**config.mk**
```make
export PLATFORM = ihp-sg13g2
export DESIGN_NAME = vtg_deserializer
export DESIGN_NICKNAME = d
export VERILOG_FILES = /design/src/rtl/vtg_pkg.sv /design/src/rtl/vtg_deserializer.sv
export SDC_FILE = /design/constraint.sdc
export NUM_CORES = 1
export LEC_CHECK = 0
export ABC_AREA = 1
export BUFFER_PORTS_ARGS = -buffer_cell sg13g2_buf_4
export CAP_MARGIN = 20
export CORE_AREA = 20 20 83 86
export CTS_BUF_LIST = sg13g2_buf_4 sg13g2_buf_8
export DETAILED_ROUTE_END_ITERATION = 7
export DIE_AREA = 0 0 103 106
export PLACE_DENSITY = 0.75
export SLEW_MARGIN = 20
export SYNTH_ARGS = -nofsm -noshare
export SYNTH_HDL_FRONTEND = slang
export SYNTH_SLANG_ARGS = --single-unit
```
**constraint.sdc**
```tcl
create_clock -name clk -period 0.8 [get_ports clk]
set_input_delay 0.04 -clock clk [delete_from_list [all_inputs] [get_ports clk]]
set_output_delay 0.04 -clock clk [all_outputs]
set_load 0.01 [all_outputs]
```
**src/rtl/vtg_pkg.sv**
```systemverilog
// Shared definitions for the vtg serial front end: FSM state codes and the
// counter-sizing helper.
package vtg_pkg;

  localparam logic VTG_DES_IDLE  = 1'b0;
  localparam logic VTG_DES_SHIFT = 1'b1;

  // Bits needed to hold values 0..n-1 (minimum 1).
  function automatic int vtg_clog2(input int n);
    int r;
    r = 0;
    while ((1 << r) < n) r++;
    return (r < 1) ? 1 : r;
  endfunction

endpackage

```
**src/rtl/vtg_deserializer.sv**
```systemverilog
// Framed serial-to-parallel converter; emits each completed word with a
// one-cycle we pulse and pulses frame_err when a partial word is dropped.
module vtg_deserializer
  import vtg_pkg::*;
#(
  parameter int              SIZE      = 8,
  parameter bit              MSB_FIRST = 1'b1,
  parameter logic [SIZE-1:0] RST_VAL   = '0
) (
  input  logic            clk,
  input  logic            rst,
  input  logic            sin,
  input  logic            sin_valid,
  input  logic            sof,
  output logic [SIZE-1:0] dataout,
  output logic            we,
  output logic            busy,
  output logic            frame_err
);

  localparam int CW = vtg_clog2(SIZE + 1);

  logic            state_q, state_d;
  logic [CW-1:0]   cnt_q, cnt_d;
  logic [SIZE-1:0] sh_q, sh_d;
  logic [SIZE-1:0] dout_q, dout_d;
  logic            we_q, we_d;
  logic            err_q, err_d;

  logic [SIZE-1:0] sh_next;   // shift register with sin appended
  logic [SIZE-1:0] sh_first;  // fresh word holding only sin as its first bit

  always_comb begin
    if (MSB_FIRST) begin
      sh_next  = {sh_q[SIZE-2:0], sin};
      sh_first = {{(SIZE-1){1'b0}}, sin};
    end else begin
      sh_next  = {sin, sh_q[SIZE-1:1]};
      sh_first = {sin, {(SIZE-1){1'b0}}};
    end
  end

  always_comb begin
    state_d = state_q;
    cnt_d   = cnt_q;
    sh_d    = sh_q;
    dout_d  = dout_q;
    we_d    = 1'b0;
    err_d   = 1'b0;
    if (sin_valid) begin
      if (sof) begin
        // A start in the middle of a word throws the partial word away.
        err_d   = (state_q == VTG_DES_SHIFT);
        sh_d    = sh_first;
        cnt_d   = CW'(1);
        state_d = VTG_DES_SHIFT;
      end else if (state_q == VTG_DES_SHIFT) begin
        sh_d = sh_next;
        if (cnt_q == CW'(SIZE - 1)) begin
          dout_d  = sh_next;
          we_d    = 1'b1;
          cnt_d   = '0;
          state_d = VTG_DES_IDLE;
        end else begin
          cnt_d = cnt_q + CW'(1);
        end
      end
    end
  end

  always_ff @(posedge clk or negedge rst) begin
    if (!rst) begin
      state_q <= VTG_DES_IDLE;
      cnt_q   <= '0;
      sh_q    <= '0;
      dout_q  <= RST_VAL;
      we_q    <= 1'b0;
      err_q   <= 1'b0;
    end else begin
      state_q <= state_d;
      cnt_q   <= cnt_d;
      sh_q    <= sh_d;
      dout_q  <= dout_d;
      we_q    <= we_d;
      err_q   <= err_d;
    end
  end

  assign dataout   = dout_q;
  assign we        = we_q;
  assign busy      = (state_q == VTG_DES_SHIFT);
  assign frame_err = err_q;

endmodule

```
## After elaboration in Yosys (flattened, before gate mapping)

Index checks and enable logic that the tools add are counted.

- Add/subtract/negate cells: 1
- Eq/ne operators: 1
- Multiplexer cells: 14
- Bitwise gates (word level): 1
- Reduce and logical (&&, ||, !) cells: 3

Operators by type and width:

| operator | number |
|---|---|
| 2-to-1 mux 7 bit | 2 |
| 2-to-1 mux 4 bit | 3 |
| 2-to-1 mux 1 bit | 9 |
| adder 4 x 1 -> 4 bit (second input constant) | 1 |
| equality test 4 x 3 -> 1 bit (second input constant) | 1 |
| AND reduction 4 bit | 1 |
| AND reduction 2 bit | 1 |
| nonzero test 2 bit | 1 |
| NOT 1 bit | 1 |

- Bits in registers: 22
- Input port bits: 5
- Output and inout port bits: 11

## Depth between registers and ports, before layout

Gate-level depths: netlist (run 1).

- Depth after elaboration: 5
- Gate-level depth with buffers: 6
- Mapped depth without buffers: 5

## Worst setup path after synthesis (run 1)

No wires, ideal clock.

- Path type: register to register
- Start: register state_q, in the netlist busy
- End: register dout_q[0], in the netlist dataout[0]
- Library setup time: 0.120 ns
- Arrival: 0.603 ns
- Data required time: 0.680 ns
- Path slack: 0.077 ns
- Cell stages (with the launch flop): 6
- Buffers on the path: 1
- Clock period less this slack: 0.723 ns
- Cell sequence: dfrbpq_1 > nand2_2 > inv_1 > buf_2 > nand4_1 > nand2_1

- Word-level cells in the longest chain between the ends: 1

Ends and longest elaborated chain:

| item | RTL line | text |
|---|---|---|
| from (decl) | vtg_deserializer.sv:23 | `logic state_q, state_d;` |
| from (signal assigned) | vtg_deserializer.sv:80 | `state_q <= state_d;` |
| AND reduction 4 bit (no line) | - |  |
| to (signal assigned) | vtg_deserializer.sv:83 | `dout_q <= dout_d;` |
| to (decl) | vtg_deserializer.sv:26 | `logic [SIZE-1:0] dout_q, dout_d;` |

No other way between the ends.
A chain may end at the register's enable or synchronous reset.

## Worst setup path after layout (run 1)

- Start: register state_q, in the netlist busy
- End: register sh_q[3]

- Word-level cells in the longest chain between the ends: 2

Ends and longest elaborated chain:

| item | RTL line | text |
|---|---|---|
| nonzero test 2 bit (no line) | - |  |
| AND reduction 2 bit (no line) | - |  |
| to (signal assigned) | vtg_deserializer.sv:75 | `sh_q <= '0;` |
| to (signal assigned) | vtg_deserializer.sv:82 | `sh_q <= sh_d;` |
| to (decl) | vtg_deserializer.sv:25 | `logic [SIZE-1:0] sh_q, sh_d;` |

No other way between the ends.

==> results of run 1 <==
==> sequential cells by signal, summed over array words and instances, names as in the netlist <==
| signal | cells |
|---|---|
| busy | 1 |
| cnt_q | 4 |
| dataout | 8 |
| frame_err | 1 |
| sh_q | 7 |
| we | 1 |
==> area by class of cell <==
cell class / count / area [µm²]
clock inverters: 2 / 10.89
repair buffers: 34 / 381.0
fillers: 204 / 1609
multi-input cells: 59 / 540.7
clock buffers: 5 / 72.58
inverters: 14 / 78.02
flip-flops and latches: 22 / 1081
==> repair_timing <==
action                                  CTS  global route
endpoints found under the setup margin    8            18
resized for setup                         6             7
setup buffers                             2             2
pin swaps                                 2             2
==> per-layer routing <==
layer / track usage / wire, µm
Metal2: 0.1126 / 1659
Metal3: 0.05530 / 1173
Metal4: 0 / 93
Metal5: 0 / 0
==> layout by cell type, fill, tap and decap left out, drive strengths merged <==
cell,Yosys,layout
buf,4,39
nand2,29,29
dfrbpq,22,22
inv,14,16
o21ai,9,9
nand4,8,8
nor2,3,3
nor2b,3,3
a21oi,2,2
nor3,2,2
and2,1,1
a22oi,1,1
nand3,1,1
==> kinds of logic (layout without fill, tap and decap cells) <==
logic type             Yosys count  after routing  synth area share
AO/OA/AOI/OAI                   12             12           0.06508
flip-flops                      22             22            0.6340
buffers and inverters           18             55           0.06937
AND/OR/NAND/NOR                 47             47            0.2316
==> stage by stage <==
stage	hold WS, ps	setup TNS (ps)	worst slack [ps]
final	32.42	-4.711	-2.613
after global routing	31.87	-906.3	-74.92
after CTS	31.18	-0.3754	-0.3754
after detailed placement	227.3	-108.5	-35.04
after global placement	219.9	-1.089	-0.7088
after floorplan	129.5	0	77.03
==> how the worst min path moves through the flow <==
| stage | slack (ps) | from | depth (start not counted) | endpoint |
|---|---|---|---|---|
| 6_report | 30 | sof | 2 | frame_err |
| 5_1_grt | 30 | sin | 3 | dataout[0] |
| 4_1_cts | 30 | sof | 2 | frame_err |
| 3_5_place_dp | 230 | sof | 2 | frame_err |
| 3_3_place_gp | 220 | sof | 2 | frame_err |
| 2_1_floorplan | 130 | sof | 1 | frame_err |
==> worst max-delay path, delay by kind of cell, from the launching register on <==
kind	cells	cell delay, ps
and+or+nand+nor	3	220
buffers and inverters	2	220
DFF	1	200
AOI/OAI and AO/OA	1	40
==> cells in the mapped netlist <==
cell type	count	area share
nand2_1	27	0.12
dfrbpq_1	22	0.63
inv_1	14	0.045
o21ai_1	9	0.048
nand4_1	8	0.051
buf_2	3	0.016
nor2b_1	3	0.016
a21oi_1	2	0.011
nand2_2	2	0.013
nor2_1	2	0.0085
nor3_1	2	0.011
a22oi_1	1	0.0064
and2_1	1	0.0053
buf_4	1	0.0085
nand3_1	1	0.0053
nor2_2	1	0.0064
==> power groups by stage <==
stage | Sequential (µW) | Clock (µW) | Combinational (µW)
5_1_grt | 1720 | 523 | 390
4_1_cts | 1700 | 480 | 329
3_3_place_gp | 1710 | 0 | 306
6_report | 1710 | 472 | 353
2_1_floorplan | 1720 | 0 | 131
3_5_place_dp | 1710 | 0 | 313
==> results.yml, run 1 <==
status:
  status: "finished, violations left"
  violations: "negative setup slack"
pwr:
  internal-power_uw: 2071
  powerDensity_mw_per_mm2: 1170
  swShare: 0.1825
  switchingPower_uw: 462.2
  ir_drop_uv: 11480
  pwr-share-comb: 0.139
  total_power_uw: 2533
  leakagePower_uw: 0.1143
  p_seq_frac: 0.674
  clockPowerShare: 0.186
layout:
  stdcell_area_mm2: 0.002165
  syn2layout_area_growth_pct: 27.32
  fin_util: 0.5736
  layout-drive-gt1-share: 0.3162
  num-nets-final: 141
  final_cells: 136
  n_antenna_cell: 0
detailed_routing:
  drtAntennaViolNets: 0
  drt-vias-per-instance: 5.684
  drc: 0
  drt_wl_total_um: 2926
  wl_per_cell_um: 21.51
  drtIter0Drc: 53
  vias: 773
  first_pass_iters: 4
die:
  start_util: 0.4505
  rows: 16
  io_pins: 16
  die-area_mm2: 0.01092
  tap_cells: 0
  die_w_um: 103
  core_mm2: 0.003774
  die_y_um: 106
clocking:
  clkLatencyLatePin_ps: 190
  cts_hold_buffers: 0
  root_buffer: "buf_4"
  cts_buffers: 5
  clk_pin_slew_ps: 50
  cts_max_path_buffers: 2
  cts_sinks: 22
  cts_tree: "done"
  h-tree-depth: 2
worst_setup_path:
  required_ps: 860
  slowest_stage: "dfrbpq_1"
  crit_path_end: "sh_q[3]"
  r2r-end: "sh_q[3]"
  worstSetupPathType: "reg2reg"
  ff2ff_path_depth: 6
  crit_arrival_ps: 860
  path_max_fanout: 6
  start_kind: "flop"
  critPathMaxStageDelay_ps: 200
  path_cells: "nand2_2 -> buf_1 -> nor2_1 -> buf_2 -> nand2_1 -> o21ai_1"
  startpoint: "busy"
  r2r_start: "busy"
  crit_path_end_kind: "flop"
  ff2ff_setup_slack_ps: -3
synthesis:
  syn_area_mm2: 0.001700
  synth_nets: 104
  ys_types: 16
  synthesis.instances: 99
  ys_ff_latch: 22
  yosysSeqAreaShare: 0.6340
  avgSynthCellArea_um2: 17.17
  synth_warnings: 1
sta:
  drv_fanout: 0
  hold_viol: 0
  clock_skew_ps: 5.092
  finalSetupViolations: 2
  worst_slew_pin_slew_ps: 118.5
  setup_ws_ps: -2.613
  rsz0062_at_grt: "true"
  timing.fmax_mhz: 1246
  slew_viol_final: 0
  min_period_ps: 802.6
  fin_crit_sh: 1.003
  maxSlewHeadroom: 0.9527
job:
  maxCapViolCount: 0
global_routing:
  grt_first_pass_wirelength_um: 4615
  grt_max_degree: 9
  track_usage: 0.03978
  grt_pass1_vias: 738
  overflow: 0
  antenna_found_initial: 0
place:
  dp.cells: 125
  place_congestion: 0.4818
  dpl-instance-area_mm2: 0.002005
  hpwl_um: 2150
  port_buffers: 15
hold_path:
  hold_path_class: "in2reg"
(Power assumes the default switching activity.)
==> run 2: changes to the inputs <==
--- a/config.mk
+++ b/config.mk
@@ -12,7 +12,8 @@
 export CTS_BUF_LIST = sg13g2_buf_4 sg13g2_buf_8
 export DETAILED_ROUTE_END_ITERATION = 7
 export DIE_AREA = 0 0 103 106
-export PLACE_DENSITY = 0.75
+export PLACE_DENSITY = 0.73
+export RECOVER_POWER = 25
 export SLEW_MARGIN = 20
 export SYNTH_ARGS = -nofsm -noshare
 export SYNTH_HDL_FRONTEND = slang
==> constraint.sdc (replaced) <==
create_clock -name clk -period 1 [get_ports clk]
set_input_delay 0.05 -clock clk [delete_from_list [all_inputs] [get_ports clk]]
set_output_delay 0.05 -clock clk [all_outputs]
set_load 0.01 [all_outputs]
==> results.yml, run 2 (same netlist as run 1, synthesis figures left out) <==
layout:
  stdcell_area_mm2: 0.002012
  final_cells: 125
  multi_input_area_um2: 504.4
  layout_common_cells: "nand2_1 (27), dfrbpq_1 (22), buf_4 (19), inv_1 (16), o21ai_1 (9)"
  n_antenna_cell: 0
  num-nets-final: 130
  layout-drive-gt1-share: 0.1840
  layout_commonest_cell: "nand2_1"
  syn2layout_area_growth_pct: 18.36
  ff_latch_area_mm2: 0.001078
  num-fill-cells: 217
  largest_register_ffs: 8
hold_path:
  hold_end: "sh_q[0]"
  hold_depth: 3
  hp-start: "sin"
  hold_path_class: "in2reg"
worst_setup_path:
  crit_arrival_ps: 940
  start_kind: "flop"
  slowest_stage: "dfrbpq_1"
  r2r_start: "cnt_q[1]"
  required_ps: 1070
  ff2ff_setup_slack_ps: 120
  critPathMaxStageDelay_ps: 200
  crit_path_end_kind: "flop"
  cp_common_cell: "nand2_1"
  path_max_fanout: 8
  worstSetupPathType: "reg2reg"
  crit_buf_inv: 2
  r2r-end: "dataout[1]"
  crit_family: "simple AND/OR/NAND/NOR gates"
  ff2ff_path_depth: 6
  path_cells: "nand2_1 -> nor2b_1 -> buf_1 -> buf_2 -> nand4_1 -> nand2_1"
detailed_routing:
  drtIter0Drc: 29
  drt_wl_total_um: 2545
  drc: 0
  first_pass_iters: 4
  drt-vias-per-instance: 5.576
  drtAntennaViolNets: 0
  wl_per_cell_um: 20.36
  vias: 697
clocking:
  cts_buffers: 5
  h-tree-depth: 2
  cts_tree: "done"
  postCtsSetupBuffers: 0
  ctsResizeCount: 0
  clkLatencyLatePin_ps: 190
  clk_pin_slew_ps: 40
  root_buffer: "buf_4"
  cts_sinks: 22
  cts_hold_buffers: 0
  cts_max_path_buffers: 2
sta:
  setup_tns_ps: 0
  hold_viol: 0
  clock_skew_ps: 4.852
  worst_slew_pin_slew_ps: 226.3
  finalSetupViolations: 0
  timing.fmax_mhz: 1142
  drv_fanout: 0
  whs_ps: 31.97
  slew_viol_final: 0
  rsz0062_at_grt: "false"
  fin_crit_sh: 0.8759
  maxSlewHeadroom: 0.9098
  min_period_ps: 875.9
die:
  tap_cells: 0
  die_y_um: 106
  die_w_um: 103
  core_mm2: 0.003774
  start_util: 0.4505
  die-area_mm2: 0.01092
  io_pins: 16
  rows: 16
place:
  dp.cells: 118
  port_buffers: 15
  hpwl_um: 1964
  dpl-instance-area_mm2: 0.001936
  place_congestion: 0.4718
job:
  maxCapViolCount: 0
pwr:
  leakagePower_uw: 0.1196
  powerDensity_mw_per_mm2: 973.4
  ir_drop_uv: 6261
  total_power_uw: 1959
global_routing:
  grt_first_pass_wirelength_um: 4284
  grt_max_degree: 9
  grt_pass1_vias: 692
  track_usage: 0.03738
  overflow: 0
  antenna_found_initial: 0
status:
  status: "finished, final reports clean"
## run 2: cell types whose count changed in the layout (fill, tap and decap cells not counted), moves of 3 or more
cell	delta
buf_4	-3
buf_1	-3
buf_2	-5
nand2_1	+7
nand2_2	-7
## run 2: stage by stage
stage / setup slack [ps] / util
after floorplan: 277.0 / -
after global placement: 163.4 / 0.5130
after detailed placement: 140.9 / 0.5130
after CTS: 117.0 / 0.5351
after global routing: 16.57 / 0.5332
final: 124.1 / 0.5332
## run 2: worst min-delay path: cells and delay by family
kind,cells,cell delay (ps)
simple gates,1,40
compound gates,1,40
buf+inv,1,60
## run 2: area by class of cell
class                   instances  share of cell area
repair buffers                 23              0.1344
inverters                      14             0.03787
flip-flops and latches         22              0.5356
clock inverters                 2            0.005410
multi-input cells              59              0.2507
clock buffers                   5             0.03607
## run 2: worst max-delay path by stage
stage	startpoint	cells past startpoint	endpoint
CTS	cnt_q[1]	6	dataout[1]
detailed placement	busy	6	dataout[6]
global placement	cnt_q[1]	6	dataout[7]
global route	busy	6	dataout[6]
floorplan	busy	5	dataout[0]
finish	cnt_q[1]	6	dataout[1]
## run 2: metal layers
| layer | vias to the layer above | wire length, µm | part of all wire | GRT usage |
|---|---|---|---|---|
| Metal1 | 386 | - | - | - |
| Metal2 | 307 | 1457 | 0.57 | 0.1080 |
| Metal3 | 4 | 1070 | 0.42 | 0.05036 |
| Metal4 | 0 | 17 | 0.0067 | 0 |
| Metal5 | - | 0 | 0 | 0 |
## run 2: report_power, final
group,internal [µW],switching (µW)
registers,1320,38.9
logic,107,120
clock network,190,183
total,1620,342
